--- config.mk ---
export PLATFORM = ihp-sg13g2
export DESIGN_NAME = interrupt_controller
export DESIGN_NICKNAME = d
export VERILOG_FILES = /design/src/rtl/interrupt_controller.sv
export SDC_FILE = /design/constraint.sdc
export NUM_CORES = 1
export LEC_CHECK = 0
export BUFFER_PORTS_ARGS = -buffer_cell sg13g2_buf_2
export CAP_MARGIN = 30
export CORE_ASPECT_RATIO = 1.5
export CORE_UTILIZATION = 30
export DETAILED_ROUTE_END_ITERATION = 7
export GPL_TIMING_DRIVEN = 0
export SLEW_MARGIN = 10
export SYNTH_ARGS = -nofsm -noshare
export SYNTH_HDL_FRONTEND = slang
export SYNTH_SLANG_ARGS = --single-unit
--- constraint.sdc ---
create_clock -name clock -period 1 [get_ports clock]
set_clock_uncertainty 0.05 [all_clocks]
set_input_delay 0.2 -clock clock [delete_from_list [all_inputs] [get_ports clock]]
set_output_delay 0.2 -clock clock [all_outputs]
set_load 0.05 [all_outputs]
--- src/rtl/interrupt_controller.sv ---
// -----------------------------------------------------------------------------
// interrupt_controller
//
// Purpose:
//   Latches rising edges on the external interrupt lines and applies the
//   per-line mask, the global enable and a fixed lowest-index-wins priority.
//   When an interrupt is taken it issues a one-cycle PC redirect (intSig) to
//   the handler vector, then captures the interrupted PC (epc) and the line
//   index (cause). On return-from-interrupt it pulses ret_valid for one cycle,
//   and the core jumps to ret_addr (= epc).
//
// Ports:
//   clock        in   system clock, rising edge
//   reset        in   synchronous, active-high; clears all state
//   irq          in   [NUM_IRQ]  request lines, synchronous, rising-edge sensitive
//   pc_addr      in   [ADDR_W]   current PC, captured into epc on entry
//   int_en_set   in   enable-interrupts strobe
//   int_en_clr   in   disable-interrupts strobe (wins over set)
//   mask_we      in   mask write strobe
//   mask_wdata   in   [NUM_IRQ]  new mask, 1 = line allowed
//   pend_clr     in   [NUM_IRQ]  software clear of pending bits
//   eret         in   return-from-interrupt strobe
//   intSig       out  one-cycle redirect of the PC to the vector
//   epc          out  [ADDR_W]   captured interrupted address
//   cause        out  [CAUSE_W]  index of the line being serviced
//   in_service   out  handler active
//   pending      out  [NUM_IRQ]  pending register
//   int_enabled  out  global enable flag
//   ret_valid    out  one-cycle pulse: core must jump to ret_addr
//   ret_addr     out  [ADDR_W]   return address (mirrors epc)
//   vector_addr  out  [ADDR_W]   constant handler vector
// -----------------------------------------------------------------------------
module interrupt_controller #(
  parameter  int NUM_IRQ = 4,
  parameter  int ADDR_W  = 32,
  parameter  int VECTOR  = 213,
  localparam int CAUSE_W = $clog2(NUM_IRQ)
) (
  input  logic               clock,
  input  logic               reset,
  input  logic [NUM_IRQ-1:0] irq,
  input  logic [ADDR_W-1:0]  pc_addr,
  input  logic               int_en_set,
  input  logic               int_en_clr,
  input  logic               mask_we,
  input  logic [NUM_IRQ-1:0] mask_wdata,
  input  logic [NUM_IRQ-1:0] pend_clr,
  input  logic               eret,
  output logic               intSig,
  output logic [ADDR_W-1:0]  epc,
  output logic [CAUSE_W-1:0] cause,
  output logic               in_service,
  output logic [NUM_IRQ-1:0] pending,
  output logic               int_enabled,
  output logic               ret_valid,
  output logic [ADDR_W-1:0]  ret_addr,
  output logic [ADDR_W-1:0]  vector_addr
);

  typedef enum logic [1:0] {
    ST_IDLE    = 2'd0,
    ST_ENTER   = 2'd1,
    ST_SERVICE = 2'd2
  } state_t;

  state_t state_q, state_d;

  logic [NUM_IRQ-1:0] irq_prev_q;
  logic [NUM_IRQ-1:0] pending_q, pending_d;
  logic [NUM_IRQ-1:0] mask_q, mask_d;
  logic               int_en_q, int_en_d;
  logic [ADDR_W-1:0]  epc_q, epc_d;
  logic [CAUSE_W-1:0] cause_q, cause_d;
  logic               ret_valid_q, ret_valid_d;

  logic [NUM_IRQ-1:0] irq_edge;
  logic [NUM_IRQ-1:0] req;
  logic [NUM_IRQ-1:0] take_clr;
  logic [CAUSE_W-1:0] winner;
  logic               fire;

  // irq_prev_q resets to 0, so a line already high when reset drops is seen
  // as an edge in the first cycle out of reset.
  assign irq_edge = irq & ~irq_prev_q;
  assign req      = pending_q & mask_q;

  // An eret cycle never fires, so the earliest re-entry is the cycle after.
  assign fire = int_en_q && (state_q == ST_IDLE) && (|req) && !eret;

  // Lowest-index-wins priority: scan downwards so the last hit is the lowest.
  // NOTE: every signal assigned in an always_comb gets a default first; a
  // path that leaves one unassigned would infer a latch.
  always_comb begin
    winner   = '0;
    take_clr = '0;
    for (int i = NUM_IRQ - 1; i >= 0; i--) begin
      if (req[i]) winner = CAUSE_W'(i);
    end
    if (fire) take_clr[winner] = 1'b1;
  end

  // FSM next state.
  always_comb begin
    state_d = state_q;
    unique case (state_q)
      ST_IDLE:    if (fire) state_d = ST_ENTER;
      ST_ENTER:   state_d = ST_SERVICE;
      ST_SERVICE: if (eret) state_d = ST_IDLE;
      default:    state_d = ST_IDLE;
    endcase
  end

  // Datapath next state.
  always_comb begin
    // A new edge wins over a clear in the same cycle; masked lines still latch.
    pending_d   = (pending_q & ~pend_clr & ~take_clr) | irq_edge;
    mask_d      = mask_we ? mask_wdata : mask_q;
    // Clear has priority over set when both strobes arrive together.
    int_en_d    = int_en_clr ? 1'b0 : (int_en_set ? 1'b1 : int_en_q);
    // epc samples the PC during the redirect cycle, verbatim.
    epc_d       = (state_q == ST_ENTER) ? pc_addr : epc_q;
    cause_d     = fire ? winner : cause_q;
    // eret outside SERVICE is ignored and produces no return pulse.
    ret_valid_d = (state_q == ST_SERVICE) && eret;
  end

  // NOTE: sequential state uses non-blocking assignments so every register
  // samples the pre-edge values, independent of statement order.
  always_ff @(posedge clock) begin
    if (reset) begin
      state_q <= ST_IDLE;
    end else begin
      state_q <= state_d;
    end
  end

  always_ff @(posedge clock) begin
    if (reset) begin
      irq_prev_q  <= '0;
      pending_q   <= '0;
      mask_q      <= '0;
      int_en_q    <= 1'b0;
      epc_q       <= '0;
      cause_q     <= '0;
      ret_valid_q <= 1'b0;
    end else begin
      irq_prev_q  <= irq;
      pending_q   <= pending_d;
      mask_q      <= mask_d;
      int_en_q    <= int_en_d;
      epc_q       <= epc_d;
      cause_q     <= cause_d;
      ret_valid_q <= ret_valid_d;
    end
  end

  assign intSig      = (state_q == ST_ENTER);
  assign in_service  = (state_q == ST_SERVICE);
  assign epc         = epc_q;
  assign cause       = cause_q;
  assign pending     = pending_q;
  assign int_enabled = int_en_q;
  assign ret_valid   = ret_valid_q;
  assign ret_addr    = epc_q;
  assign vector_addr = ADDR_W'(VECTOR);

endmodule

==> results of run 1 <==
-- what timing repair did --
action,CTS,global route
resized for setup,11,9
endpoints found under the setup margin,36,36
setup buffers,2,3
pin swaps,0,1
-- layout make-up --
type	instances	area, um2
Buffer	75	598.8
Tie cell	82	595.1
Sequential cell	50	2455
Inverter	6	45.36
Multi-Input combinational cell	155	1299
Clock buffer	10	219.5
Timing Repair Buffer	139	1314
Fill cell	910	7575
Clock inverter	6	32.66
-- synthesized netlist by cell type, types with 2 or more instances --
master	instances	area (um2)
nor2_1	5	36.29
a21oi_1	40	362.9
buf_2	3	27.22
nand2_1	74	537.1
nor4_1	2	21.77
inv_1	4	21.77
buf_1	69	500.8
dfrbpq_1	50	2449
nor2b_1	6	54.43
o21ai_1	3	27.22
nand3_1	5	45.36
nand2b_1	8	72.58
nand4_1	2	21.77
buf_8	3	70.76
nor3_1	2	18.14
-- sequential cells by signal, indices dropped and copies added (netlist names) --
name	flops
int_enabled	1
mask_q	4
ret_valid	1
irq_prev_q	4
state_q	2
cause	2
epc	32
pending	4
-- cell usage in the layout (no fill, tap or decap), types with 2 or more instances in the layout --
cell type  Yosys  routed
nand4_1        2       2
nor2b_1        6       6
buf_2          3     133
inv_1          4       9
buf_4          0       2
o21ai_1        3       3
buf_1         69      75
nor4_1         2       2
buf_8          3      13
dfrbpq_2       0       3
inv_4          1       2
a21oi_1       40      40
nor3_1         2       2
nor2_1         5       5
nand3_1        5       5
tielo          1      27
dfrbpq_1      50      47
tiehi          1      55
nand2b_1       8       8
nand2_1       74      74
-- logic make-up after synthesis --
family                 count (synthesis)  share of synthesized area (%)
AND/OR/NAND/NOR                      109                          19.66
buffers and inverters                 81                          14.51
flip-flops                            50                          55.65
AO/OA/AOI/OAI                         45                          9.439
other                                  2                         0.3298
multiplexers                           1                         0.4122
-- through the flow --
step | power, W | utilization [%] | hold WS, ps | cell area (um2)
after detailed placement | 0.003147 | 43.72 | 232.6 | 6180
after CTS | 0.004393 | 45.84 | 80.55 | 6479
final | 0.004349 | 46.41 | 94.28 | 6559
after floorplan | 0.003033 | - | 208.1 | 4984
after global routing | 0.004513 | 46.41 | 75.76 | 6559
after global placement | 0.003135 | 43.16 | 222.4 | 6100
-- routing by layer --
metal / part of all wire, % / wire length [um]
Metal5: 0 / 0
Metal4: 0.37 / 42
Metal3: 39 / 4488
Metal2: 60 / 6891
-- worst max-delay path by stage --
stage                     depth (start not counted)  slack (ps)  endpoint        from
after floorplan                                   4          10  cause[0]  pending[1]
after global placement                            4           1   epc[19]       reset
after detailed placement                          6        -220   epc[29]       reset
after CTS                                         7           2   epc[17]  state_q[1]
after global routing                              4         -10    intSig  state_q[0]
final                                             4          40    intSig  state_q[0]
-- power breakdown --
group / switching (W) / total [W] / internal, W
clock network: 0.000523 / 0.00122 / 0.000692
logic: 0.000258 / 0.000373 / 0.000115
registers: 0.0000157 / 0.00276 / 0.00275
==> out/qor.yml, run 1 <==
vias: 2189
r2r-end: "cause[0]"
metal2_usage_pct: 18.06
cts.path.max_buffers: 2
cp-end-kind: "output pin"
hold_class: "in -> reg"
synthFlopType: "dfrbpq_1"
drt_pass1_iterations: 4
syn_inst: 288
drt_iter0_drc: 81
syn_area_per_cell_um2: 15.28
cts_tree: "built"
grt_max_degree: 9
routed_wl_um: 11420
ys_types: 27
clkTransAtPathRegs_ps: 30
crit_type: "reg -> out"
rsz0062_at_grt: "true"
r2r_start: "state_q[1]"
maxSlewHeadroom_pct: 92.15
path_buf_inv: 3
finalCritPeriodShare_pct: 96.10
required_ps: 750
synthToLayoutAreaGrowth_pct: 49.01
cp_max_fo: 5
antenna_left: 0
outcome: "completed"
worst_path_max_delay_cell: "dfrbpq_2"
die_area_mm2: 0.02455
power_density_mw_per_mm2: 663.1
cts_made_buffers: 9
grt_usage_pct: 6.423
die_width_um: 133.9
maxClockFrequency_mhz: 1041
worstMarginPinSlew_ps: 196.8
ir_worst_vdd_uv: 5487
viasPerCell: 4.185
final_cells: 523
hold_start: "int_en_clr"
drv_fanout: 0
core_mm2: 0.01413
place_ws_ps: -221.2
place_inst: 502
grt-ovfl-total: 0
path_cells: "nand2_2 > inv_4 > buf_8 > buf_16"
syn_area_mm2: 0.004402
ff2ff_setup_slack_ps: 60
portBuffers: 123
n_antenna_cell: 0
drc_errors: 0
slew_viol_final: 0
p_leak_nw: 500.0
grt_pass1_vias: 2309
cp.arrival_ps: 710
place_congestion: 0.5398
yosysSeqAreaShare_pct: 55.65
io_pins: 156
hold_end: "int_enabled"
grt_pass1_wl_um: 16860
die_y_um: 183.4
initial_core_util_pct: 31.14
ys_seq_elements: 50
place_hpwl_um: 9789
crit_family: "flip-flops"
setup_tns_ps: 0
taps: 0
drv_cap: 0
busiest_layer: "Metal2"
clock-root-buffer: "buf_8"
cts_num_sinks: 50
rows: 38
setup_viol: 0
use_metal4_pct: 0
cts.htree.levels: 3
max_stage_delay_ps: 220
start_kind: "flip-flop"
antenna_found_initial: 0
ff2ff_path_depth: 5
setup_slack_ps: 38.98
clock_latency_ps: 180
gr-usage-metal3_pct: 8.686
synth_warnings: 1
wire_per_inst_um: 21.84
drive_above_1_share_pct: 30.40
finalNetCount: 568
timing_hold_violations_final: 0
fin_crit_ps: 961.0
cts_hold_buf: 0
hold_depth: 2
No activity file was read; power rests on OpenSTA's default activity.
==> run 2, diff against run 1 <==
ABC_AREA = 1   (was not set)
REMOVE_ABC_BUFFERS = 1   (was not set)
==> run 2 against run 1 <==
Synthesized cell count up 2.8%. Via count down 6.9%. Sequential share of layout area up 2.2 points. Clock power down 3%. Die area up 0.61%. Global-route usage down 0.56 points. Total power up 0.45%. Highest routed layer unchanged. Largest power group unchanged.
==> out/qor.yml, run 2 <==
path_cells: "inv_4 > nor2_2 > buf_8 > buf_16 > buf_16"  # was nand2_2 > inv_4 > buf_8 > buf_16
hold_class: "in -> reg"  # unchanged
synth_warnings: 1  # unchanged
vias: 2038  # was 2189
drv_cap: 0  # unchanged
taps: 0  # unchanged
worst_path_max_delay_cell: "dfrbpq_2"  # unchanged
grt-ovfl-total: 0  # unchanged
grt_pass1_vias: 2142  # was 2309
synth_area_leaders: "dfrbpq_1 (55%), buf_1 (10%), a21oi_1 (8.2%), o21ai_1 (7.8%), inv_1 (4.9%)"  # was dfrbpq_1 (56%), nand2_1 (12%), buf_1 (11%), a21oi_1 (8.2%), nand2b_1 (1.6%)
synthFlopType: "dfrbpq_1"  # unchanged
viasPerCell: 4.383  # was 4.185
cp_max_fo: 3  # was 5
synthToLayoutAreaGrowth_pct: 39.35  # was 49.01%
wire_per_inst_um: 22.71  # was 21.84 um
timing_hold_violations_final: 0  # unchanged
ff2ff_path_depth: 7  # was 5
ff2ff_setup_slack_ps: 40  # was 60 ps
r2r_start: "state_q[0]"  # was state_q[1]
design_area_mm2: 0.006182  # was 0.006559 mm2
maxClockFrequency_mhz: 1003  # was 1041 MHz
wl_metal4_um: 109  # was 42 um
cts.path.max_buffers: 2  # unchanged
rsz0062_at_grt: "true"  # unchanged
power_density_mw_per_mm2: 706.7  # was 663.1 mW/mm2
ys_types: 21  # was 27
finalNetCount: 511  # was 568
worstMarginPinSlew_ps: 172.8  # was 196.8 ps
cts_hold_buf: 0  # unchanged
synthTopCellsByCount: "buf_1 (64), dfrbpq_1 (50), a21oi_1 (40), inv_1 (40), o21ai_1 (38)"  # was nand2_1 (74), buf_1 (69), dfrbpq_1 (50)
io_pins: 156  # unchanged
hold_depth: 2  # unchanged
core_mm2: 0.01458  # was 0.01413 mm2
place_hpwl_um: 8833  # was 9789 um
drt_pass1_iterations: 4  # unchanged
cp-end-kind: "output pin"  # unchanged
place_congestion: 0.5486  # was 0.5398
clock-root-buffer: "buf_8"  # unchanged
initial_core_util_pct: 30.43  # was 31.14%
syn_area_per_cell_um2: 14.99  # was 15.28 um2
fin_crit_ps: 996.9  # was 961.0 ps
grt_pass1_wl_um: 15550  # was 16860 um
synth_top_cell_area_share_pct: 55.21  # was 55.65%
largest_register_ff_count: 32  # unchanged
start_kind: "flip-flop"  # unchanged
required_ps: 750  # about the same
n_antenna_cell: 0  # unchanged
crit_type: "reg -> out"  # unchanged
slew_viol_final: 0  # unchanged
syn_area_mm2: 0.004436  # was 0.004402 mm2
routed_wl_um: 10560  # was 11420 um
drc_errors: 0  # unchanged
drt_iter0_drc: 97  # was 81
finalCritPeriodShare_pct: 99.69  # was 96.10%
yosysSeqAreaShare_pct: 55.21  # was 55.65%
drv_fanout: 0  # unchanged
synth_most_common_cell: "buf_1"  # was nand2_1
wl_metal2_um: 6371  # was 6891 um
grt_max_degree: 9  # unchanged
cp-startpoint: "state_q[0]"  # unchanged
p_leak_nw: 557.5  # was 500.0 nW
die_width_um: 134.3  # was 133.9 um
rows: 39  # was 38
syn_inst: 296  # was 288
clkTransAtPathRegs_ps: 30  # about the same
ir_worst_vdd_uv: 11630  # was 5487 uV
antenna_left: 0  # unchanged
cts_made_buffers: 9  # unchanged
cp_common_cell: "buf_16"
wl_metal3_um: 4079  # was 4488 um
fill_cells: 929  # was 910
hold_start: "int_en_clr"  # unchanged
maxSlewHeadroom_pct: 93.11  # was 92.15%
die_area_mm2: 0.02470  # was 0.02455 mm2
dpl_cell_area_mm2: 0.005657  # was 0.006180 mm2
setup_viol: 0  # unchanged
grt_usage_pct: 5.867  # was 6.423%
outcome: "completed"  # unchanged
portBuffers: 123  # unchanged
cts.htree.levels: 3  # unchanged
drive_above_1_share_pct: 35.05  # was 30.40%
total_power_w: 0.004369  # was 0.004349 W
ys_seq_elements: 50  # unchanged
clock_latency_ps: 170  # was 180 ps
die_y_um: 183.9  # was 183.4 um
antenna_found_initial: 0  # unchanged
yosys.area.top_type: "dfrbpq_1"  # unchanged
max_stage_delay_ps: 200  # was 220 ps
cp.arrival_ps: 750  # was 710 ps
cts_tree: "built"  # unchanged
final_common_cell: "buf_2"  # unchanged
final_cell_mix: "buf_2 (130), tiehi (55), dfrbpq_1 (49), inv_1 (46), a21oi_1 (40)"  # was buf_2 (133), buf_1 (75), nand2_1 (74), tiehi (55), dfrbpq_1 (47)
cts_num_sinks: 50  # unchanged
[run 2: cell count changes after synthesis, moves of 3 or more]
| cell | delta |
|---|---|
| nand2_2 | +3 |
| inv_1 | +36 |
| nand2_1 | -59 |
| buf_1 | -5 |
| o21ai_1 | +35 |
| inv_2 | +3 |
| buf_2 | +5 |
[run 2: power by group]
group          internal, W  switching (W)
clock network     0.000680       0.000502
registers          0.00276      0.0000185
logic             0.000115       0.000294
total              0.00355       0.000815
[run 2: area by class of cell]
cell class	instances	area (um2)	area share, %
Clock buffer	9	212.3	3.434
Clock inverter	6	32.66	0.5283
Inverter	44	250.4	4.050
Multi-Input combinational cell	124	1119	18.11
Sequential cell	50	2451	39.65
Tie cell	82	595.1	9.627
Timing Repair Buffer	150	1520	24.60
[run 2: cells by family (layout without fill, tap and decap cells)]
family	after synthesis	count (layout)	share of synthesized area, %
flip-flops	50	50	55.21
buffers and inverters	120	209	19.39
AND/OR/NAND/NOR	46	46	9.121
AO/OA/AOI/OAI	78	78	15.95
other	2	82	0.3272
[run 2: final timing paths]
check / to
worst max-delay path: intSig
worst min-delay path: int_enabled
worst max register to register: epc[31]
worst min register to register: cause[1]
[run 2: stage by stage]
step / std cells / util [%] / TNS [ps] / hold slack (ps) / setup slack [ps]
2_1_floorplan: 300 / - / -14410 / 202.7 / -429.2
3_3_place_gp: 423 / 37.86 / -19900 / 224.7 / -766.5
3_5_place_dp: 442 / 38.81 / -9223 / 228.9 / -391.1
4_1_cts: 461 / 41.75 / -113.6 / 79.71 / -43.67
5_1_grt: 465 / 42.41 / -668.3 / 69.08 / -80.27
6_report: 465 / 42.41 / 0 / 92.64 / 3.129
[run 2: what timing repair did]
action,CTS,global route
setup buffers,5,5
resized for setup,28,12
pin swaps,1,3
endpoints found under the setup margin,29,34
[run 2: routing by layer]
metal	GRT usage [%]	share of wire (%)
Metal2	16.27	60
Metal3	8.099	39
Metal4	0	1.0
Metal5	0	0
[run 2: worst max-delay path: cells and delay by family (launching register included)]
family,cells,cell delay (ps)
simple gates,1,100
flops,1,200
buf+inv,4,280
